Note: the PDK is modified. The flow below ran on IHP SG13G2 with a modified .lib file, in which the cells' delays, pin capacitances and power were randomly rescaled. The results are therefore not those of the original IHP SG13G2. The other PDK files (.lef, .gds, wire RC) are unchanged.

$ cat src/rtl/pe_state_sequencer_pkg.sv
// Shared definitions for the PE state sequencer slice.
// Holds the compute-step vector widths, the loop-bound maxima, the derived
// field widths, the PE state encoding and the State_of_PE record layout that
// the activation RAM and weight buffer consume.
package pe_state_sequencer_pkg;

    localparam int unsigned I     = 4;   // activations per compute step
    localparam int unsigned F     = 4;   // weights per compute step
    localparam int unsigned MAX_A = 64;  // compressed activations per channel
    localparam int unsigned MAX_W = 64;  // compressed weights per channel per k-group
    localparam int unsigned MAX_C = 8;   // input channels
    localparam int unsigned MAX_K = 8;   // k-groups
    localparam int unsigned MAX_L = 8;   // conv layers

    // Index widths (hold 0 .. MAX-1)
    localparam int unsigned LW = $clog2(MAX_L);
    localparam int unsigned CW = $clog2(MAX_C);
    localparam int unsigned KW = $clog2(MAX_K);

    // Count/offset widths (hold 0 .. MAX)
    localparam int unsigned AW     = $clog2(MAX_A) + 1;
    localparam int unsigned WW     = $clog2(MAX_W) + 1;
    localparam int unsigned CFG_LW = LW + 1;
    localparam int unsigned CFG_CW = CW + 1;
    localparam int unsigned CFG_KW = KW + 1;

    typedef enum logic [1:0] {
        ST_IDLE    = 2'd0,
        ST_LOAD    = 2'd1,
        ST_COMPUTE = 2'd2,
        ST_PPU     = 2'd3
    } pe_state_e;

    typedef struct packed {
        pe_state_e       state;
        logic [LW-1:0]   layer;
        logic [CW-1:0]   c;
        logic [KW-1:0]   k;
        logic [AW-1:0]   a;
        logic [WW-1:0]   w;
        logic [AW-1:0]   remain_a;
        logic [WW-1:0]   remain_w;
        logic            flag_a;
        logic            flag_w;
    } State_of_PE;

endpackage

$ cat src/rtl/pe_state_sequencer_if.sv
// Bus between the PE state sequencer and its neighbours (DRAM loader,
// multiplier array, PPU, activation RAM / weight buffer).
//   master : environment side - drives start, layer config, per-channel
//            counts and the load_done / mul_ready / ppu_done handshakes.
//   slave  : sequencer side - drives the state code, loop indices, block
//            offsets, remaining counts, flags, step_valid and net_done,
//            plus the packed State_of_PE record.
interface pe_state_sequencer_if;
    import pe_state_sequencer_pkg::*;

    logic              start;
    logic [CFG_LW-1:0] cfg_num_layers;
    logic [CFG_CW-1:0] cfg_num_c;
    logic [CFG_KW-1:0] cfg_num_k;
    logic [AW-1:0]     a_count;
    logic [WW-1:0]     w_count;
    logic              load_done;
    logic              mul_ready;
    logic              ppu_done;

    logic [1:0]        state;
    logic [LW-1:0]     Current_Conv_Layer;
    logic [CW-1:0]     Current_c;
    logic [KW-1:0]     Current_k;
    logic [AW-1:0]     Current_a;
    logic [WW-1:0]     Current_w;
    logic [AW-1:0]     remain_a;
    logic [WW-1:0]     remain_w;
    logic              Flag_remain_a;
    logic              Flag_remain_w;
    logic              step_valid;
    logic              net_done;
    State_of_PE        pe_state_rec;

    modport master (
        output start, cfg_num_layers, cfg_num_c, cfg_num_k, a_count, w_count,
               load_done, mul_ready, ppu_done,
        input  state, Current_Conv_Layer, Current_c, Current_k, Current_a,
               Current_w, remain_a, remain_w, Flag_remain_a, Flag_remain_w,
               step_valid, net_done, pe_state_rec
    );

    modport slave (
        input  start, cfg_num_layers, cfg_num_c, cfg_num_k, a_count, w_count,
               load_done, mul_ready, ppu_done,
        output state, Current_Conv_Layer, Current_c, Current_k, Current_a,
               Current_w, remain_a, remain_w, Flag_remain_a, Flag_remain_w,
               step_valid, net_done, pe_state_rec
    );

endinterface

$ cat src/rtl/pe_state_sequencer_block.sv
// pe_block_counter: block offset walker for one operand stream.
// Steps an offset by STEP through 0 .. count-1 and reports the remaining
// element count and whether a full vector of STEP is still available.
//   clk, rst : clock, asynchronous active-high reset
//   clr      : synchronous clear of the offset to 0
//   adv      : advance one block (wraps to 0 after the last block)
//   count    : number of elements in the stream
//   offset   : current block start offset
//   remain   : count - offset
//   flag     : remain >= STEP
//   last     : current block is the final one (offset + STEP >= count)
module pe_block_counter #(
    parameter int unsigned STEP = 4,
    parameter int unsigned W    = 7
) (
    input  logic         clk,
    input  logic         rst,
    input  logic         clr,
    input  logic         adv,
    input  logic [W-1:0] count,
    output logic [W-1:0] offset,
    output logic [W-1:0] remain,
    output logic         flag,
    output logic         last
);

    // One extra bit so offset + STEP cannot wrap near the top of the range
    logic [W:0] next_off;

    always_comb begin
        next_off = {1'b0, offset} + (W+1)'(STEP);
        last     = next_off >= {1'b0, count};
        remain   = count - offset;
        flag     = remain >= W'(STEP);
    end

    always_ff @(posedge clk or posedge rst) begin
        if (rst) begin
            offset <= '0;
        end else if (clr) begin
            offset <= '0;
        end else if (adv) begin
            offset <= last ? '0 : next_off[W-1:0];
        end
    end

endmodule

$ cat src/rtl/pe_state_sequencer.sv
// pe_state_sequencer: per-PE scheduler for the SCNN Cartesian-product
// dataflow. Walks layer -> k-group -> input channel -> weight block ->
// activation block and publishes the PE state record.
//   clk  : clock
//   rst  : asynchronous active-high reset (aborts to IDLE, no net_done)
//   bus  : pe_state_sequencer_if.slave - config/handshake inputs and the
//          state code, indices, offsets, remain counts, flags, step_valid,
//          net_done and packed State_of_PE outputs
module pe_state_sequencer
    import pe_state_sequencer_pkg::*;
(
    input  logic                  clk,
    input  logic                  rst,
    pe_state_sequencer_if.slave   bus
);

    pe_state_e     state_q, state_n;
    logic [LW-1:0] layer_q, layer_n;
    logic [CW-1:0] c_q, c_n;
    logic [KW-1:0] k_q, k_n;
    logic          net_done_q, net_done_n;

    logic [AW-1:0] off_a, rem_a;
    logic [WW-1:0] off_w, rem_w;
    logic          flag_a, flag_w, last_a, last_w;

    logic in_compute, empty_ch, step_valid, retire, chan_done;
    logic last_c, last_k, last_layer, clr_blk;

    always_comb begin
        in_compute = (state_q == ST_COMPUTE);
        empty_ch   = (bus.a_count == '0) || (bus.w_count == '0);
        step_valid = in_compute && !empty_ch;
        retire     = step_valid && bus.mul_ready;
        // An empty channel is consumed in one cycle without retiring a step
        chan_done  = in_compute && (empty_ch || (retire && last_a && last_w));
        last_c     = ({1'b0, c_q} + CFG_CW'(1)) == bus.cfg_num_c;
        last_k     = ({1'b0, k_q} + CFG_KW'(1)) == bus.cfg_num_k;
        last_layer = ({1'b0, layer_q} + CFG_LW'(1)) == bus.cfg_num_layers;
        clr_blk    = (state_q == ST_IDLE) || (state_q == ST_LOAD);
    end

    // Activation blocks are innermost; the weight block advances only when
    // the activation walker wraps.
    pe_block_counter #(.STEP(I), .W(AW)) u_act_blk (
        .clk    (clk),
        .rst    (rst),
        .clr    (clr_blk),
        .adv    (retire),
        .count  (bus.a_count),
        .offset (off_a),
        .remain (rem_a),
        .flag   (flag_a),
        .last   (last_a)
    );

    pe_block_counter #(.STEP(F), .W(WW)) u_wgt_blk (
        .clk    (clk),
        .rst    (rst),
        .clr    (clr_blk),
        .adv    (retire && last_a),
        .count  (bus.w_count),
        .offset (off_w),
        .remain (rem_w),
        .flag   (flag_w),
        .last   (last_w)
    );

    always_ff @(posedge clk or posedge rst) begin
        if (rst) begin
            state_q    <= ST_IDLE;
            layer_q    <= '0;
            c_q        <= '0;
            k_q        <= '0;
            net_done_q <= 1'b0;
        end else begin
            state_q    <= state_n;
            layer_q    <= layer_n;
            c_q        <= c_n;
            k_q        <= k_n;
            net_done_q <= net_done_n;
        end
    end

    always_comb begin
        state_n    = state_q;
        layer_n    = layer_q;
        c_n        = c_q;
        k_n        = k_q;
        net_done_n = 1'b0;
        case (state_q)
            ST_IDLE: begin
                if (bus.start) begin
                    if (bus.cfg_num_layers != '0) begin
                        state_n = ST_LOAD;
                        layer_n = '0;
                        c_n     = '0;
                        k_n     = '0;
                    end else begin
                        net_done_n = 1'b1;
                    end
                end
            end
            ST_LOAD: begin
                c_n = '0;
                k_n = '0;
                if (bus.load_done) begin
                    state_n = ST_COMPUTE;
                end
            end
            ST_COMPUTE: begin
                if (chan_done) begin
                    if (last_c) begin
                        state_n = ST_PPU;
                    end else begin
                        c_n = c_q + CW'(1);
                    end
                end
            end
            ST_PPU: begin
                if (bus.ppu_done) begin
                    c_n = '0;
                    if (!last_k) begin
                        k_n     = k_q + KW'(1);
                        state_n = ST_COMPUTE;
                    end else if (!last_layer) begin
                        layer_n = layer_q + LW'(1);
                        k_n     = '0;
                        state_n = ST_LOAD;
                    end else begin
                        state_n    = ST_IDLE;
                        net_done_n = 1'b1;
                    end
                end
            end
            default: state_n = ST_IDLE;
        endcase
    end

    assign bus.state              = state_q;
    assign bus.Current_Conv_Layer = layer_q;
    assign bus.Current_c          = c_q;
    assign bus.Current_k          = k_q;
    assign bus.Current_a          = off_a;
    assign bus.Current_w          = off_w;
    assign bus.remain_a           = rem_a;
    assign bus.remain_w           = rem_w;
    assign bus.Flag_remain_a      = flag_a;
    assign bus.Flag_remain_w      = flag_w;
    assign bus.step_valid         = step_valid;
    assign bus.net_done           = net_done_q;
    assign bus.pe_state_rec       = '{
        state:    state_q,
        layer:    layer_q,
        c:        c_q,
        k:        k_q,
        a:        off_a,
        w:        off_w,
        remain_a: rem_a,
        remain_w: rem_w,
        flag_a:   flag_a,
        flag_w:   flag_w
    };

endmodule

$ cat src/flat_wrapper.sv
// flat-port wrapper written by rule: the top's interface ports become plain ports
module pe_state_sequencer_flat import pe_state_sequencer_pkg::*;
  (clk, rst, bus_start, bus_cfg_num_layers, bus_cfg_num_c, bus_cfg_num_k, bus_a_count, bus_w_count, bus_load_done, bus_mul_ready, bus_ppu_done, bus_state, bus_Current_Conv_Layer, bus_Current_c, bus_Current_k, bus_Current_a, bus_Current_w, bus_remain_a, bus_remain_w, bus_Flag_remain_a, bus_Flag_remain_w, bus_step_valid, bus_net_done, bus_pe_state_rec);
  pe_state_sequencer_if bus_i ();
  input  logic clk;
  input  logic rst;
  input wire logic [$bits(bus_i.start)-1:0] bus_start;
  input wire logic [$bits(bus_i.cfg_num_layers)-1:0] bus_cfg_num_layers;
  input wire logic [$bits(bus_i.cfg_num_c)-1:0] bus_cfg_num_c;
  input wire logic [$bits(bus_i.cfg_num_k)-1:0] bus_cfg_num_k;
  input wire logic [$bits(bus_i.a_count)-1:0] bus_a_count;
  input wire logic [$bits(bus_i.w_count)-1:0] bus_w_count;
  input wire logic [$bits(bus_i.load_done)-1:0] bus_load_done;
  input wire logic [$bits(bus_i.mul_ready)-1:0] bus_mul_ready;
  input wire logic [$bits(bus_i.ppu_done)-1:0] bus_ppu_done;
  output wire logic [$bits(bus_i.state)-1:0] bus_state;
  output wire logic [$bits(bus_i.Current_Conv_Layer)-1:0] bus_Current_Conv_Layer;
  output wire logic [$bits(bus_i.Current_c)-1:0] bus_Current_c;
  output wire logic [$bits(bus_i.Current_k)-1:0] bus_Current_k;
  output wire logic [$bits(bus_i.Current_a)-1:0] bus_Current_a;
  output wire logic [$bits(bus_i.Current_w)-1:0] bus_Current_w;
  output wire logic [$bits(bus_i.remain_a)-1:0] bus_remain_a;
  output wire logic [$bits(bus_i.remain_w)-1:0] bus_remain_w;
  output wire logic [$bits(bus_i.Flag_remain_a)-1:0] bus_Flag_remain_a;
  output wire logic [$bits(bus_i.Flag_remain_w)-1:0] bus_Flag_remain_w;
  output wire logic [$bits(bus_i.step_valid)-1:0] bus_step_valid;
  output wire logic [$bits(bus_i.net_done)-1:0] bus_net_done;
  output wire logic [$bits(bus_i.pe_state_rec)-1:0] bus_pe_state_rec;
  assign bus_i.start = bus_start;
  assign bus_i.cfg_num_layers = bus_cfg_num_layers;
  assign bus_i.cfg_num_c = bus_cfg_num_c;
  assign bus_i.cfg_num_k = bus_cfg_num_k;
  assign bus_i.a_count = bus_a_count;
  assign bus_i.w_count = bus_w_count;
  assign bus_i.load_done = bus_load_done;
  assign bus_i.mul_ready = bus_mul_ready;
  assign bus_i.ppu_done = bus_ppu_done;
  assign bus_state = bus_i.state;
  assign bus_Current_Conv_Layer = bus_i.Current_Conv_Layer;
  assign bus_Current_c = bus_i.Current_c;
  assign bus_Current_k = bus_i.Current_k;
  assign bus_Current_a = bus_i.Current_a;
  assign bus_Current_w = bus_i.Current_w;
  assign bus_remain_a = bus_i.remain_a;
  assign bus_remain_w = bus_i.remain_w;
  assign bus_Flag_remain_a = bus_i.Flag_remain_a;
  assign bus_Flag_remain_w = bus_i.Flag_remain_w;
  assign bus_step_valid = bus_i.step_valid;
  assign bus_net_done = bus_i.net_done;
  assign bus_pe_state_rec = bus_i.pe_state_rec;
  pe_state_sequencer u_core (.clk(clk), .rst(rst), .bus(bus_i));
endmodule
$ cat config.mk
export PLATFORM = ihp-sg13g2
export DESIGN_NAME = pe_state_sequencer_flat
export DESIGN_NICKNAME = d
export VERILOG_FILES = /design/src/rtl/pe_state_sequencer_pkg.sv /design/src/rtl/pe_state_sequencer_if.sv /design/src/rtl/pe_state_sequencer_block.sv /design/src/rtl/pe_state_sequencer.sv /design/src/flat_wrapper.sv
export SDC_FILE = /design/constraint.sdc
export NUM_CORES = 1
export LEC_CHECK = 0
export BUFFER_PORTS_ARGS = -buffer_cell sg13g2_buf_2
export CAP_MARGIN = 10
export CELL_PAD_IN_SITES_DETAIL_PLACEMENT = 1
export CELL_PAD_IN_SITES_GLOBAL_PLACEMENT = 2
export CORE_MARGIN = 17
export CORE_UTILIZATION = 31
export CTS_BUF_LIST = sg13g2_buf_2 sg13g2_buf_4 sg13g2_buf_8
export CTS_CLUSTER_SIZE = 7
export DETAILED_ROUTE_END_ITERATION = 12
export LIB_FILES = /design/modified/sg13g2_stdcell_typ_1p20V_25C.lib
export PLACE_DENSITY = 0.93
export SLEW_MARGIN = 0
export SYNTH_ARGS = -nofsm -noshare
export SYNTH_HDL_FRONTEND = slang
export SYNTH_SLANG_ARGS = --single-unit
$ cat constraint.sdc
create_clock -name clk -period 4.7 [get_ports clk]
set_input_delay 0 -clock clk [delete_from_list [all_inputs] [get_ports clk]]
set_output_delay 0 -clock clk [all_outputs]
set_load 0.01 [all_outputs]
$ cat ihp-sg13g2_excerpts/config.mk
# Excerpt of ihp-sg13g2/config.mk
# A value set with ?= is a default, which the design's own settings replace.
export DONT_USE_CELLS += \
sg13g2_lgcp_1 \
sg13g2_sighold \
sg13g2_slgcp_1 \
sg13g2_dfrbp_2
export IO_PLACER_V ?= Metal2
export IO_PLACER_H ?= Metal3
export CORE_MARGIN ?= 17.5
export PLACE_DENSITY ?= 0.65
export MIN_ROUTING_LAYER    ?= Metal2
export MAX_ROUTING_LAYER    ?= Metal5
$ cat ihp-sg13g2_excerpts/tech.lef
# Excerpt of ihp-sg13g2/lef/sg13g2_tech.lef
LAYER Metal1
  TYPE ROUTING ;
  DIRECTION HORIZONTAL ;
  PITCH 0.42 ;
  WIDTH 0.16 ;
END Metal1
LAYER Metal2
  TYPE ROUTING ;
  DIRECTION VERTICAL ;
  PITCH 0.48 ;
  WIDTH 0.20 ;
END Metal2
LAYER Metal3
  TYPE ROUTING ;
  DIRECTION HORIZONTAL ;
  PITCH 0.42 ;
  WIDTH 0.20 ;
END Metal3
LAYER Metal4
  TYPE ROUTING ;
  DIRECTION VERTICAL ;
  PITCH 0.48 ;
  WIDTH 0.20 ;
END Metal4
LAYER Metal5
  TYPE ROUTING ;
  DIRECTION HORIZONTAL ;
  PITCH 0.42 ;
  WIDTH 0.20 ;
END Metal5
# Excerpt of ihp-sg13g2/lef/sg13g2_stdcell.lef
SITE CoreSite
  CLASS CORE ;
  SIZE 0.48 BY 3.78 ;
END CoreSite
$ cat ihp-sg13g2_excerpts/setRC.tcl
# Excerpt of ihp-sg13g2/setRC.tcl
# kohm/um and pF/um, for estimates until the routed wires are extracted.
set_layer_rc -layer Metal2 -resistance 2.53519E-03 -capacitance 1.69121E-04
set_layer_rc -layer Metal3 -resistance 1.54329E-03 -capacitance 1.82832E-04
set_layer_rc -layer Metal4 -resistance 6.31424E-04 -capacitance 1.66454E-04
set_layer_rc -layer Metal5 -resistance 6.84051E-04 -capacitance 8.57431E-05
set_wire_rc -signal -resistance 2.07259E-03 -capacitance 1.73072E-04
set_wire_rc -clock -resistance 2.48603E-03 -capacitance 1.44812E-04
$ cat ihp-sg13g2_excerpts/modified/cells.lib
/* modified .lib (not the original values) */
/* An excerpt, not the whole library; the values are the modified ones that the flow read. It holds,
   for a selection of cell families, the type with the most total area after synthesis of the first
   run. It also covers part of the worst setup path after synthesis of the first run. Some of that
   path's arcs have their delay table, with only the index points near the path's slews and loads.
   Of an arc's conditions, only those that set its delay on the path are kept. Further tables are
   examples, with their first few index points only. Everything else is left out. */
/* /design/modified/sg13g2_stdcell_typ_1p20V_25C.lib (modified) */
library (sg13g2_stdcell_typ_1p20V_25C) {
  delay_model : table_lookup;
  capacitive_load_unit (1,pf);
  leakage_power_unit : "1pW";
  time_unit : "1ns";
  voltage_unit : "1V";
  nom_voltage : 1.2;
  power_lut_template (POWER_7x7ds1) {
    variable_1 : input_transition_time;
    variable_2 : total_output_net_capacitance;
  }
  lu_table_template (TIMING_DELAY_7x7ds1) {
    variable_1 : input_net_transition;
    variable_2 : total_output_net_capacitance;
  }
  power_lut_template (passive_POWER_7x1ds1) {
    variable_1 : input_transition_time;
  }
  cell (sg13g2_a21oi_1) {
    area : 9.072;
    cell_leakage_power : 107.608;
    pin (Y) {
      direction : "output";
      function : "!((A1*A2)+B1)";
      timing () {
        related_pin : "A2";
        timing_sense : negative_unate;
        timing_type : combinational;
        cell_rise (TIMING_DELAY_7x7ds1) {
          index_1 ("0.0186, 0.0966");
          index_2 ("0.001, 0.0234, 0.039");
          values ( \
            "0.0571433, 0.193909, 0.28787", \
            "0.0864495, 0.228422, 0.32253" \
          );
        }
        cell_fall (TIMING_DELAY_7x7ds1) {
          index_1 ("0.0966, 0.174, 0.3294");
          index_2 ("0.001, 0.0234");
          values ( \
            "0.0754262, 0.182606", \
            "0.0951141, 0.21624", \
            "0.122497, 0.271707" \
          );
        }
      }
    }
    pin (A1) {
      direction : "input";
      capacitance : 0.00385782;
      rise_capacitance : 0.00382198;
      fall_capacitance : 0.00389366;
    }
    pin (A2) {
      direction : "input";
      capacitance : 0.00390335;
      rise_capacitance : 0.00396265;
      fall_capacitance : 0.00384404;
    }
    pin (B1) {
      direction : "input";
      capacitance : 0.00368421;
      rise_capacitance : 0.00377446;
      fall_capacitance : 0.00359397;
    }
  }
  cell (sg13g2_and2_1) {
    area : 9.072;
    cell_leakage_power : 108.712;
    pin (X) {
      direction : "output";
      function : "(A*B)";
      timing () {
        related_pin : "A";
        timing_sense : positive_unate;
        timing_type : combinational;
        cell_rise (TIMING_DELAY_7x7ds1) {
          index_1 ("0.0186, 0.0966");
          index_2 ("0.001, 0.0234, 0.039");
          values ( \
            "0.0702754, 0.143187, 0.189512", \
            "0.104396, 0.17834, 0.224584" \
          );
        }
      }
    }
    pin (A) {
      direction : "input";
      capacitance : 0.00350873;
      rise_capacitance : 0.00351123;
      fall_capacitance : 0.00350622;
    }
    pin (B) {
      direction : "input";
      capacitance : 0.00349985;
      rise_capacitance : 0.00357351;
      fall_capacitance : 0.00342618;
    }
  }
  cell (sg13g2_buf_1) {
    area : 7.2576;
    cell_leakage_power : 65.087;
    pin (X) {
      direction : "output";
      function : "A";
      timing () {
        related_pin : "A";
        timing_sense : positive_unate;
        timing_type : combinational;
        cell_fall (TIMING_DELAY_7x7ds1) {
          index_1 ("0.0966, 0.174");
          index_2 ("0.001, 0.0234, 0.039");
          values ( \
            "0.111126, 0.184777, 0.23021", \
            "0.137047, 0.212503, 0.258079" \
          );
        }
      }
      internal_power () {
        related_pin : "A";
        rise_power (POWER_7x7ds1) {
          index_1 ("0.0186, 0.0966");
          index_2 ("0.001, 0.0234, 0.039");
          values ( \
            "0.00577156, 0.00618566, 0.00617503", \
            "0.00549748, 0.0058369, 0.00591447" \
          );
        }
      }
    }
    pin (A) {
      direction : "input";
      capacitance : 0.00233129;
      rise_capacitance : 0.00236151;
      fall_capacitance : 0.00230107;
    }
  }
  cell (sg13g2_dfrbpq_1) {
    area : 48.9888;
    cell_leakage_power : 479.885;
    pin (Q) {
      direction : "output";
      function : "IQ";
      timing () {
        related_pin : "CLK";
        timing_sense : non_unate;
        timing_type : rising_edge;
        cell_rise (TIMING_DELAY_7x7ds1) {
          index_1 ("0.0186, 0.0966, 0.174");
          index_2 ("0.0234, 0.039, 0.0648");
          values ( \
            "0.281376, 0.336387, 0.427662", \
            "0.329822, 0.38498, 0.4758", \
            "0.362268, 0.417412, 0.508218" \
          );
        }
      }
    }
    pin (CLK) {
      direction : "input";
      capacitance : 0.00362828;
      rise_capacitance : 0.00388985;
      fall_capacitance : 0.00332312;
      internal_power () {
        rise_power (passive_POWER_7x1ds1) {
          index_1 ("0.0186, 0.0966, 0.174");
          values ( \
            "0.0111573, 0.0107671, 0.0107938" \
          );
        }
      }
    }
    pin (D) {
      direction : "input";
      capacitance : 0.0018597;
      rise_capacitance : 0.00184648;
      fall_capacitance : 0.00187293;
    }
    pin (RESET_B) {
      direction : "input";
      capacitance : 0.00666352;
      rise_capacitance : 0.00667653;
      fall_capacitance : 0.00665268;
    }
    ff (IQ,IQN) {
      clear : "RESET_B'";
      clocked_on : "CLK";
      next_state : "D";
    }
  }
  cell (sg13g2_inv_1) {
    area : 5.4432;
    cell_leakage_power : 45.3623;
    pin (Y) {
      direction : "output";
      function : "!(A)";
      timing () {
        related_pin : "A";
        timing_sense : negative_unate;
        timing_type : combinational;
        cell_rise (TIMING_DELAY_7x7ds1) {
          index_1 ("0.0186, 0.0966, 0.174");
          index_2 ("0.001, 0.0234");
          values ( \
            "0.0388673, 0.160455", \
            "0.0752851, 0.240746", \
            "0.0934781, 0.304347" \
          );
        }
      }
    }
    pin (A) {
      direction : "input";
      capacitance : 0.00389973;
      rise_capacitance : 0.00397011;
      fall_capacitance : 0.00382937;
    }
  }
  cell (sg13g2_mux2_1) {
    area : 18.144;
    cell_leakage_power : 288.217;
    pin (X) {
      direction : "output";
      function : "(!S*A0)+(S*A1)";
      timing () {
        related_pin : "A0";
        timing_sense : positive_unate;
        timing_type : combinational;
        cell_rise (TIMING_DELAY_7x7ds1) {
          index_1 ("0.0186, 0.0966");
          index_2 ("0.001, 0.0234, 0.039");
          values ( \
            "0.0855388, 0.162, 0.210062", \
            "0.12399, 0.200812, 0.248977" \
          );
        }
      }
    }
    pin (A0) {
      direction : "input";
      capacitance : 0.00336447;
      rise_capacitance : 0.00341584;
      fall_capacitance : 0.00331308;
    }
    pin (A1) {
      direction : "input";
      capacitance : 0.00349038;
      rise_capacitance : 0.00354155;
      fall_capacitance : 0.00343921;
    }
    pin (S) {
      direction : "input";
      capacitance : 0.00611088;
      rise_capacitance : 0.00616687;
      fall_capacitance : 0.00605488;
    }
  }
  cell (sg13g2_nand2_1) {
    area : 7.2576;
    cell_leakage_power : 77.9958;
    pin (Y) {
      direction : "output";
      function : "!(A*B)";
      timing () {
        related_pin : "A";
        timing_sense : negative_unate;
        timing_type : combinational;
        cell_rise (TIMING_DELAY_7x7ds1) {
          index_1 ("0.0186, 0.0966, 0.174");
          index_2 ("0.001, 0.0234");
          values ( \
            "0.0245354, 0.0938091", \
            "0.047202, 0.139874", \
            "0.0585136, 0.176373" \
          );
        }
      }
    }
    pin (A) {
      direction : "input";
      capacitance : 0.00265506;
      rise_capacitance : 0.00269343;
      fall_capacitance : 0.00261668;
    }
    pin (B) {
      direction : "input";
      capacitance : 0.00273987;
      rise_capacitance : 0.00284835;
      fall_capacitance : 0.00263138;
    }
  }
  cell (sg13g2_nor2_1) {
    area : 7.2576;
    cell_leakage_power : 57.2172;
    pin (Y) {
      direction : "output";
      function : "!(A+B)";
    }
    pin (A) {
      direction : "input";
      capacitance : 0.00377044;
      rise_capacitance : 0.0037351;
      fall_capacitance : 0.00380578;
    }
    pin (B) {
      direction : "input";
      capacitance : 0.00361963;
      rise_capacitance : 0.00371103;
      fall_capacitance : 0.00352822;
    }
  }
  cell (sg13g2_nor2b_1) {
    area : 9.072;
    pin (Y) {
      direction : "output";
      function : "!(A+!B_N)";
      timing () {
        related_pin : "B_N";
        timing_sense : positive_unate;
        timing_type : combinational;
        cell_rise (TIMING_DELAY_7x7ds1) {
          index_1 ("0.0186, 0.0966, 0.174");
          index_2 ("0.001, 0.0234");
          values ( \
            "0.0833931, 0.235711", \
            "0.122298, 0.274903", \
            "0.147307, 0.300122" \
          );
        }
      }
    }
    pin (A) {
      direction : "input";
      capacitance : 0.00362512;
      rise_capacitance : 0.00371675;
      fall_capacitance : 0.00353348;
    }
    pin (B_N) {
      direction : "input";
      capacitance : 0.00280975;
      rise_capacitance : 0.0028472;
      fall_capacitance : 0.00277232;
    }
  }
  cell (sg13g2_o21ai_1) {
    area : 9.072;
    cell_leakage_power : 92.4472;
    pin (Y) {
      direction : "output";
      function : "!((A1+A2)*B1)";
      timing () {
        related_pin : "A1";
        timing_sense : negative_unate;
        timing_type : combinational;
        cell_rise (TIMING_DELAY_7x7ds1) {
          index_1 ("0.0186, 0.0966");
          index_2 ("0.001, 0.0234, 0.039");
          values ( \
            "0.121652, 0.407001, 0.602391", \
            "0.173534, 0.465978, 0.661883" \
          );
        }
      }
      internal_power () {
        related_pin : "B1";
        rise_power (POWER_7x7ds1) {
          index_1 ("0.0186, 0.0966");
          index_2 ("0.001, 0.0234, 0.039");
          values ( \
            "0.00105295, 0.00137225, 0.00136751", \
            "0.00095759, 0.0012255, 0.00124973" \
          );
        }
      }
    }
    pin (A1) {
      direction : "input";
      capacitance : 0.0043493;
      rise_capacitance : 0.00446879;
      fall_capacitance : 0.00422981;
    }
    pin (A2) {
      direction : "input";
      capacitance : 0.00430937;
      rise_capacitance : 0.00455053;
      fall_capacitance : 0.00406822;
    }
    pin (B1) {
      direction : "input";
      capacitance : 0.00414042;
      rise_capacitance : 0.00425651;
      fall_capacitance : 0.00402434;
    }
  }
  cell (sg13g2_or2_1) {
    area : 9.072;
    cell_leakage_power : 130.98;
    pin (X) {
      direction : "output";
      function : "(A+B)";
    }
    pin (A) {
      direction : "input";
      capacitance : 0.00271563;
      rise_capacitance : 0.00270523;
      fall_capacitance : 0.00272601;
    }
    pin (B) {
      direction : "input";
      capacitance : 0.00252683;
      rise_capacitance : 0.00258386;
      fall_capacitance : 0.0024698;
    }
  }
  cell (sg13g2_or4_1) {
    area : 14.5152;
    pin (X) {
      direction : "output";
      function : "(A+B+C+D)";
      timing () {
        related_pin : "C";
        timing_sense : positive_unate;
        timing_type : combinational;
        cell_fall (TIMING_DELAY_7x7ds1) {
          index_1 ("0.0186, 0.0966, 0.174");
          index_2 ("0.001, 0.0234, 0.039");
          values ( \
            "0.284267, 0.43242, 0.503889", \
            "0.328089, 0.477335, 0.548513", \
            "0.364625, 0.515331, 0.586597" \
          );
        }
      }
    }
    pin (A) {
      direction : "input";
      capacitance : 0.00284664;
      rise_capacitance : 0.00286112;
      fall_capacitance : 0.00283215;
    }
    pin (B) {
      direction : "input";
      capacitance : 0.00274687;
      rise_capacitance : 0.00278548;
      fall_capacitance : 0.00270827;
    }
    pin (C) {
      direction : "input";
      capacitance : 0.00271083;
      rise_capacitance : 0.00276691;
      fall_capacitance : 0.00265476;
    }
    pin (D) {
      direction : "input";
      capacitance : 0.00262052;
      rise_capacitance : 0.00273523;
      fall_capacitance : 0.00250581;
    }
  }
  cell (sg13g2_tielo) {
    area : 7.2576;
    cell_leakage_power : 67.6822;
    pin (L_LO) {
      direction : "output";
      function : "0";
    }
  }
  cell (sg13g2_xnor2_1) {
    area : 14.5152;
    cell_leakage_power : 132.442;
    pin (Y) {
      direction : "output";
      function : "!(A^B)";
      timing () {
        related_pin : "B";
        timing_sense : positive_unate;
        timing_type : combinational;
        when : "A";
        cell_fall (TIMING_DELAY_7x7ds1) {
          index_1 ("0.0186, 0.0966");
          index_2 ("0.001, 0.0234");
          values ( \
            "0.102874, 0.233362", \
            "0.14866, 0.282598" \
          );
        }
      }
    }
    pin (A) {
      direction : "input";
      capacitance : 0.0069148;
      rise_capacitance : 0.00695563;
      fall_capacitance : 0.00687398;
    }
    pin (B) {
      direction : "input";
      capacitance : 0.00625862;
      rise_capacitance : 0.00628482;
      fall_capacitance : 0.00623242;
    }
  }
}
(results with the modified .lib)
The excerpt's cells in the synthesized netlist of the first run --
Instances and area:
- dfrbpq_1 | count 22, area of all instances 1077.8 µm²
- buf_1 | count 56, area of all instances 406.4 µm²
- o21ai_1 | count 31, area of all instances 281.2 µm²
- a21oi_1 | count 29, area of all instances 263.1 µm²
- xnor2_1 | count 15, area of all instances 217.7 µm²
- nand2_1 | count 28, area of all instances 203.2 µm²
- nor2_1 | count 22, area of all instances 159.7 µm²
- nor2b_1 | count 13, area of all instances 117.9 µm²
- and2_1 | count 12, area of all instances 108.9 µm²
- inv_1 | count 18, area of all instances 98.0 µm²
- mux2_1 | count 4, area of all instances 72.6 µm²
- or2_1 | count 8, area of all instances 72.6 µm²
- or4_1 | count 4, area of all instances 58.1 µm²
- tielo | count 1, area of all instances 7.3 µm²
- other types (18) | count 120, area of all instances 1409.4 µm²
- total | count 383, area of all instances 4553.8 µm²

Slew, load and delay along the worst setup path after synthesis of the first run --
OpenSTA, ideal clock, no wires.
Launch: path kind reg2out, launch clock arrival 0.0000 ns
Arcs:
- dfrbpq_1 | pins CLK to Q, edges rise to rise, input slew 0.0000 ns, load capacitance 0.0260 pF, arc delay 0.2790 ns, arrival at the output 0.2790 ns
- buf_2 | pins A to X, edges rise to rise, input slew 0.1442 ns, load capacitance 0.0371 pF, arc delay 0.2148 ns, arrival at the output 0.4938 ns
- nor2b_1 | pins B_N to Y, edges rise to rise, input slew 0.1135 ns, load capacitance 0.0109 pF, arc delay 0.1954 ns, arrival at the output 0.6891 ns
- a21oi_1 | pins A2 to Y, edges rise to fall, input slew 0.1253 ns, load capacitance 0.0107 pF, arc delay 0.1315 ns, arrival at the output 0.8206 ns
- a21oi_1 | pins A2 to Y, edges fall to rise, input slew 0.0942 ns, load capacitance 0.0119 pF, arc delay 0.1545 ns, arrival at the output 0.9751 ns
- nor2b_1 | pins B_N to Y, edges rise to rise, input slew 0.1331 ns, load capacitance 0.0038 pF, arc delay 0.1530 ns, arrival at the output 1.1282 ns
- a21oi_1 | pins B1 to Y, edges rise to fall, input slew 0.0596 ns, load capacitance 0.0062 pF, arc delay 0.0508 ns, arrival at the output 1.1790 ns
- xnor2_1 | pins B to Y, edges fall to fall, input slew 0.0900 ns, load capacitance 0.0150 pF, arc delay 0.2281 ns, arrival at the output 1.4070 ns
- or4_1 | pins C to X, edges fall to fall, input slew 0.1537 ns, load capacitance 0.0123 pF, arc delay 0.4309 ns, arrival at the output 1.8379 ns
- buf_1 | pins A to X, edges fall to fall, input slew 0.1241 ns, load capacitance 0.0100 pF, arc delay 0.1502 ns, arrival at the output 1.9881 ns
End of the path: arrival time 1.9881 ns, data required time 4.7000 ns, setup slack 2.7119 ns

(results with the modified .lib)
==> results.ini, run 1 <==
[run_status]
status = completed

[die]
rows = 31
die_y_um = 155.2
initial_core_util = 0.3226
coreArea_um2 = 14120
well_tap_count = 0
die_x_um = 155.2
dieArea_um2 = 24090
pin_count = 116

[setup_path]
crit_top_cell = a221oi_1
critPathSlowestCell = or4_1
path_cells = buf_1 > xor2_1 > a221oi_1 > or4_1 > a221oi_1 > nand3_1 > a21o_1 > o21ai_1
cp-start-kind = register
crit_fanout = 8
worstSetupPathType = reg2reg
slowest_delay_ns = 0.47
critPathTopFamily = simple AND/OR/NAND/NOR gates
worst_setup_path_end_kind = register
critPathBufInv = 1
arrival_ns = 2.66
cp.required_ns = 4.78

[final_layout]
mostFrequentLayoutCell = buf_2
diodes = 0
area_delta_synth_final_pct = 15.50
nets = 493
stdcell_count = 461
drive_above_1_share = 0.2473
final_core_util = 0.3726
fin_area_um2 = 5260
final_cell_mix = buf_2, o21ai_1, a21oi_1, nand2_1

[timing]
slew_violations = 0
drv_fanout = 0
timing_hold_violations_final = 0
max_freq_mhz = 387.8
finalWorstSetupSlack_ns = 2.121
rsz0062_at_grt = false
fin_skew_ns = 0.01247
finalCritPeriodShare = 0.5487
finalCriticalPeriod_ns = 2.579
worst_hold_slack_ns = 0.01963
tightest_slew_ns = 0.6407
setup_viol = 0
setup-tns-final_ns = 0
slew_headroom = 0.7445

[clock_network]
clockBufferDepth = 2
insertion_delay_ns = 0.27
cts_made_buffers = 5
cts_resized = 0
htree_levels = 2
cts.sinks = 22
cts_tree = built
root_buffer = buf_4
clkTransAtPathRegs_ns = 0.07

[logic_synthesis]
synth_seq_cells = 22
synthTopCellsByArea = dfrbpq_1, buf_1, o21ai_1
syn-mean-instance-area_um2 = 11.89
yosys_warnings = 1
yosysTopAreaCell = dfrbpq_1
yosys.area.top_type_share = 0.2367
synth-seq-area-share = 0.2367
yosysUniqueCellTypes = 32
synthCells = 383
syn-cell-area_um2 = 4554

[placement]
dp_cells = 453
postPlaceCellArea_um2 = 5160
io_buffer_count = 107
post-place-ws_ns = 2.126
place_congestion = 0.5296
hpwl_um = 10020

[power]
peakVddDrop_mv = 1.705
p_leak_nw = 590.0
total_power_mw = 1.276
power_density_nw_per_um2 = 242.6

[detailed_routing]
ant_nets = 0
routedWlPerCell_um = 26.07
wl_metal3_um = 5161
drt-metal2-wl_um = 6775
viasPerCell = 5.959
drc = 0
drtIter0Drc = 171
metal4_wirelength_um = 84
via_count = 2747
drt_first_pass_iters = 4
wl_um = 12020

[grt]
grt_max_degree = 9
grt_antenna_before_repair = 0
grt_pass1_wl_um = 18860
grtUsageTotal = 0.06602
grt_pass1_vias = 2890
overflow = 0

[hold_path]
hp-class = in2reg

[run]
max_cap_viol_count = 0

## path summary, 6_finish.rpt
| kind | start | endpoint | slack [ns] | cells after the start |
|---|---|---|---|---|
| worst min-delay path | bus_ppu_done | u_core.bus.net_done | 0.02 | 3 |
| max in group asynchronous | rst | u_core.u_act_blk.offset[6] | 3.37 | 4 |
| min in group asynchronous | rst | u_core.bus.Current_c[2] | 0.45 | 2 |
| worst min register to register | u_core.u_wgt_blk.offset[3] | u_core.u_wgt_blk.offset[3] | 0.52 | 2 |
| worst max register to register | u_core.u_wgt_blk.offset[2] | u_core.bus.Current_c[1] | 2.12 | 8 |
| worst max-delay path | u_core.u_wgt_blk.offset[2] | u_core.bus.Current_c[1] | 2.12 | 8 |
## repair_timing
action                                 CTS  global route
setup buffers                            0             0
hold buffers                             1             0
endpoints found under the hold margin    1             0
## cells in the mapped netlist (all sizes together)
cell type   n
nor4       12
nor2       22
tielo       1
xor2        8
a21o        9
a21oi      29
or2         9
nor2b      13
a22oi       9
mux2        4
buf        66
nand4       7
a221oi      8
or3         1
nand3b      6
and2       12
or4         4
nand2      28
nand2b     21
mux4        1
inv        18
xnor2      15
and4        2
o21ai      31
nor3       10
nand3      15
dfrbpq     22
## where the power goes
| group | switching (mW) | internal (mW) |
|---|---|---|
| sequential | 0.0710 | 0.350 |
| clock | 0.0516 | 0.0406 |
| combinational | 0.461 | 0.302 |
## cell families (layout without fill, tap and decap cells)
| kind of cell | Yosys count | in the layout | share of synthesized area |
|---|---|---|---|
| and+or+nand+nor | 162 | 162 | 0.3247 |
| xor gates and xnor gates | 23 | 23 | 0.07331 |
| muxes | 5 | 5 | 0.02430 |
| buffers and inverters | 84 | 155 | 0.1478 |
| AOI/OAI and AO/OA | 86 | 86 | 0.1916 |
| other | 1 | 8 | 0.001594 |
| DFF | 22 | 22 | 0.2367 |
## worst min-delay path, stage by stage
cell     delay, ns
buf_2         0.09
nand3_1       0.06
o21ai_1       0.10
## flip-flops by register name (all words and copies together), names as in the netlist
signal	flops
u_core.u_wgt_blk.offset	5
u_core.bus.net_done	1
u_core.bus.state	2
u_core.bus.Current_Conv_Layer	3
u_core.u_act_blk.offset	5
u_core.bus.Current_c	3
u_core.bus.Current_k	3
## layer usage
metal | vias to the layer above | share of wire | global-route usage
Metal1 | 1441 | - | -
Metal2 | 1285 | 0.56 | 0.1739
Metal3 | 21 | 0.43 | 0.09877
Metal4 | 0 | 0.0070 | 0
Metal5 | - | 0 | 0
## area by class of cell
cell class,count,area [µm²]
fillers,1112,8858
multi-input cells,276,2796
repair buffers,130,1147
flip-flops and latches,22,1078
inverters,18,97.98
clock buffers,5,72.58
tie cells,8,58.06
clock inverters,2,10.89
Note: power is estimated with default switching activity, not from simulation.
==> inputs of run 2 (changes only) <==
Settings changed: CORE_UTILIZATION 31 to 29, PLACE_DENSITY 0.93 to 0.88.
Clock period 4.7 ns to 2.6 ns, I/O delays scaled along.
(results with the modified .lib)
==> run 2 against run 1 <==
Power is 83% higher. Maximum frequency is 7.5% higher. Combinational power increased by 83%. Highest routed layer unchanged. Utilization decreased by 1.9 points. Setup slack worse by 1.9 ns. Clock power is 79% higher. Critical path type unchanged. Flip-flop and latch count stayed put. Wire length is 1.8% higher. Clock skew shrank 0.0057 ns. Final cell count rose by 1.7%. Count of clock-buffer cells in the layout is the same. Non-clock buffer count increased by 8.
==> results.ini, run 2 (synthesized netlist as in run 1, its figures left out) <==
[detailed_routing]
wl_um = 12240
via_count = 2783
drt_first_pass_iters = 4
routedWlPerCell_um = 26.09
ant_nets = 0
drc = 0
viasPerCell = 5.934
drtIter0Drc = 154

[setup_path]
cp-start-kind = register
crit_fanout = 8
critical_path_depth = 9
path_cells = buf_1 > nand4_1 > o21ai_1 > a221oi_1 > a221oi_1 > nand3_1 > buf_4 > a21o_1 > o21ai_1
cp.required_ns = 2.67
r2r-start = u_core.u_wgt_blk.offset[2]
reg2regPathDepth = 9
critPathTopFamily = compound AO/OA/AOI/OAI gates
critPathSlowestCell = dfrbpq_1
critPathBufInv = 2
arrival_ns = 2.47
slowest_delay_ns = 0.33
worstSetupPathType = reg2reg
crit_start = u_core.u_wgt_blk.offset[2]
worst_setup_path_end_kind = register

[final_layout]
multi_input_area_um2 = 2801
stdcell_count = 469
fillers = 1193
mostFrequentLayoutCell = buf_2
nets = 501
final_cell_mix = buf_2, o21ai_1, buf_1, nand2_1, a21oi_1
reg_top3 = u_core.u_act_blk.offset: 5 flops, u_core.u_wgt_blk.offset: 5 flops
ff_latch_area_um2 = 1080
final_core_util = 0.3531
drive_above_1_share = 0.2516
area_delta_synth_final_pct = 17.05
fin_area_um2 = 5331
diodes = 0

[clock_network]
cts_tree = built
root_buffer = buf_4
cts_made_buffers = 5
insertion_delay_ns = 0.27
clockBufferDepth = 2
cts.sinks = 22
clkTransAtPathRegs_ns = 0.07
htree_levels = 2

[timing]
drv_fanout = 0
tightest_slew_ns = 0.4074
finalCriticalPeriod_ns = 2.398
finalCritPeriodShare = 0.9224
slew_headroom = 0.8375
slew_violations = 0
max_freq_mhz = 417.0
fin_skew_ns = 0.006786
setup_viol = 0
timing_hold_violations_final = 0

[grt]
grt_antenna_before_repair = 0
grt_pass1_vias = 2891
grtUsageTotal = 0.06321
grt_max_degree = 9
overflow = 0
grt_pass1_wl_um = 19280

[placement]
dp_cells = 456
hpwl_um = 10350
io_buffer_count = 107
postPlaceCellArea_um2 = 5182
place_congestion = 0.5609

[die]
die_y_um = 159.3
well_tap_count = 0
dieArea_um2 = 25380
coreArea_um2 = 15100
initial_core_util = 0.3017
rows = 32
pin_count = 116
die_x_um = 159.3

[power]
peakVddDrop_mv = 4.873
total_power_mw = 2.333
power_density_nw_per_um2 = 437.6
p_leak_nw = 656.0

[hold_path]
hp-class = in2reg
hold_depth = 3
min_from = bus_start

[run_status]
status = completed

[run]
max_cap_viol_count = 0

-- run 2: cell count changes in the layout (fill, tap and decap cells not counted) --
cell,before,now
dlygate4sd3_1,1,0
a21oi_1,29,28
dfrbpq_1,22,21
buf_1,22,29
buf_4,5,7
dfrbpq_2,0,1
a21oi_2,0,1
-- run 2: final timing paths --
| kind | endpoint | slack, ns |
|---|---|---|
| max | u_core.bus.Current_c[0] | 0.20 |
| min | u_core.bus.net_done | 0.01 |
| max reg2reg | u_core.bus.Current_c[0] | 0.20 |
| min reg2reg | u_core.u_act_blk.offset[2] | 0.44 |
| max in group asynchronous | u_core.u_act_blk.offset[5] | 1.84 |
| min in group asynchronous | u_core.bus.Current_c[2] | 0.26 |
-- run 2: timing repair --
| action | CTS | global route |
|---|---|---|
| hold buffers | 0 | 0 |
| setup buffers | 0 | 6 |
| endpoints found under the setup margin | 2 | 6 |
| pin swaps | 0 | 3 |
| gates resized for setup | 1 | 3 |
-- run 2: final cells by class --
cell class	instances	area share
clock inverter	2	0.002042
clock buffer	5	0.01361
tie	8	0.01089
sequential	22	0.2025
multi-input combinational	276	0.5255
inverter	18	0.01838
timing repair buffer	138	0.2270
-- run 2: routing by layer --
metal	global-route usage	up-vias	wire (µm)
Metal1	-	1463	-
Metal2	0.1664	1294	6999
Metal3	0.09517	26	5138
Metal4	0	0	99
Metal5	0	-	0
-- run 2: worst min-delay path, stage by stage --
cell and delay [ns]:
buf_2 0.08, nand3_1 0.05, o21ai_1 0.09
-- run 2: power by group --
| part | internal [mW] | switching (mW) |
|---|---|---|
| combinational | 0.561 | 0.838 |
| sequential | 0.633 | 0.135 |
| clock | 0.0734 | 0.0918 |
-- run 2: through the flow --
stage	TNS, ns	setup slack, ns	hold slack [ns]
after floorplan	0	0.6119	0.08699
after global placement	0	0.2594	0.2039
after detailed placement	0	0.08655	0.2137
after CTS	0	0.02937	0.003508
after global routing	-0.04985	-0.02570	0.0008651
final	0	0.2016	0.009554
==> inputs of run 3 (changes only) <==
Clock period 2.6 ns to 2.75 ns, I/O delays scaled along.
(results with the modified .lib)
==> run 3 against run 2 <==
Wire length decreased by 0.48%. Via count down 2.2%. Largest cell class unchanged. Critical endpoint is now u_core.u_act_blk.offset[3]. Clock skew rose by 0.00086 ns.
==> results.ini, run 3 (synthesized netlist as in run 1, its figures left out) <==
[run_status]
status = completed

[placement]
io_buffer_count = 107
place_congestion = 0.5613
postPlaceCellArea_um2 = 5175
hpwl_um = 10250
dp_cells = 455

[setup_path]
path_cells = buf_1 > inv_1 > nor2_1 > and2_1 > nand2_1 > a21oi_1 > o21ai_1 > o21ai_1
worstSetupPathType = reg2reg
slowest_delay_ns = 0.39
crit_top_cell = o21ai_1
arrival_ns = 2.54
cp-start-kind = register
worst_setup_path_end_kind = register
critPathTopFamily = simple AND/OR/NAND/NOR gates
cp.required_ns = 2.81
crit_fanout = 7
critPathBufInv = 2
critPathSlowestCell = nor2_1

[detailed_routing]
drtIter0Drc = 124
viasPerCell = 5.866
drt_first_pass_iters = 4
via_count = 2722
drc = 0
wl_um = 12180
routedWlPerCell_um = 26.25
ant_nets = 0

[timing]
slew_violations = 0
fin_skew_ns = 0.007649
setup_viol = 0
finalCriticalPeriod_ns = 2.473
drv_fanout = 0
timing_hold_violations_final = 0
tightest_slew_ns = 0.6332
rsz0062_at_grt = false
slew_headroom = 0.7475
finalCritPeriodShare = 0.8993
worst_hold_slack_ns = 0.005545
max_freq_mhz = 404.4
setup-tns-final_ns = 0

[die]
die_y_um = 159.3
dieArea_um2 = 25380
well_tap_count = 0
die_x_um = 159.3
coreArea_um2 = 15100
rows = 32
pin_count = 116
initial_core_util = 0.3017

[final_layout]
nets = 496
stdcell_count = 464
fin_area_um2 = 5285
mostFrequentLayoutCell = buf_2
final_cell_mix = buf_2, o21ai_1, a21oi_1, nand2_1, buf_1
final_core_util = 0.3501
reg_top3 = u_core.u_act_blk.offset: 5 flops, u_core.u_wgt_blk.offset: 5 flops
area_delta_synth_final_pct = 16.06
drive_above_1_share = 0.2543
diodes = 0

[power]
p_switching_uw = 998.1
clkPwrFrac = 0.072
power_frac_comb = 0.597
p_seq_frac = 0.332
peakVddDrop_mv = 6.112
power_density_nw_per_um2 = 414.0
internal-power_mw = 1.189
p_leak_nw = 661.1
swShare = 0.4561

[clock_network]
cts_made_buffers = 5
clockBufferDepth = 2
clkTransAtPathRegs_ns = 0.07
cts_tree = built
cts.sinks = 22
root_buffer = buf_4
insertion_delay_ns = 0.27
htree_levels = 2

[grt]
grt_antenna_before_repair = 0
grt_pass1_wl_um = 19550
grtUsageTotal = 0.06375
overflow = 0
grt_pass1_vias = 3044
grt_max_degree = 9

[hold_path]
hp-class = in2reg

[run]
max_cap_viol_count = 0

==> run 3: layout make-up <==
type	instances	area (µm²)
Timing Repair Buffer	133	1170
Tie cell	8	58.06
Multi-Input combinational cell	276	2796
Clock buffer	5	72.58
Inverter	18	97.98
Sequential cell	22	1080
Clock inverter	2	10.89
Fill cell	1178	9810
==> run 3: per-stage QoR <==
stage                     total power, mW  worst slack (ns)
after detailed placement            2.050            0.3083
final                               2.188            0.2770
after floorplan                     1.633            0.7619
after CTS                           2.209           0.07190
after global placement              2.007            0.4147
after global routing                2.379           0.05802
==> run 3: worst register-to-register path, stage delays in order, from the launching register on <==
cell	delay, ns
dfrbpq_1	0.33
buf_1	0.28
inv_1	0.37
nor2_1	0.39
and2_1	0.23
nand2_1	0.11
a21oi_1	0.23
o21ai_1	0.19
o21ai_1	0.15
==> run 3: final timing paths <==
check,slack (ns),cells past startpoint,endpoint,from
setup / recovery,0.28,8,u_core.u_act_blk.offset[3],u_core.bus.state[1]
hold reg to reg,0.44,2,u_core.u_act_blk.offset[2],u_core.u_act_blk.offset[2]
max in group asynchronous,1.93,3,u_core.bus.Current_k[0],rst
min in group asynchronous,0.37,2,u_core.bus.state[1],rst
setup reg to reg,0.28,8,u_core.u_act_blk.offset[3],u_core.bus.state[1]
hold / removal,0.006,3,u_core.bus.net_done,bus_start
==> run 3: power by group through the flow <==
| stage | combinational, mW | sequential (mW) | clock [mW] |
|---|---|---|---|
| floorplan | 0.911 | 0.722 | 0 |
| global placement | 1.28 | 0.728 | 0 |
| detailed placement | 1.31 | 0.736 | 0 |
| CTS | 1.32 | 0.728 | 0.160 |
| global route | 1.46 | 0.748 | 0.173 |
| finish | 1.31 | 0.726 | 0.157 |
==> run 3: what timing repair did <==
action / in CTS / in global routing
endpoints found under the hold margin: 0 / 0
hold buffers: 0 / 0
setup buffers: 0 / 2
resized for setup: 0 / 3
endpoints found under the setup margin: 0 / 4
==> run 3: routing by layer <==
| metal | global-route usage | routed length (µm) |
|---|---|---|
| Metal4 | 0.002138 | 199 |
| Metal3 | 0.09544 | 5185 |
| Metal2 | 0.1664 | 6793 |
| Metal5 | 0 | 0 |
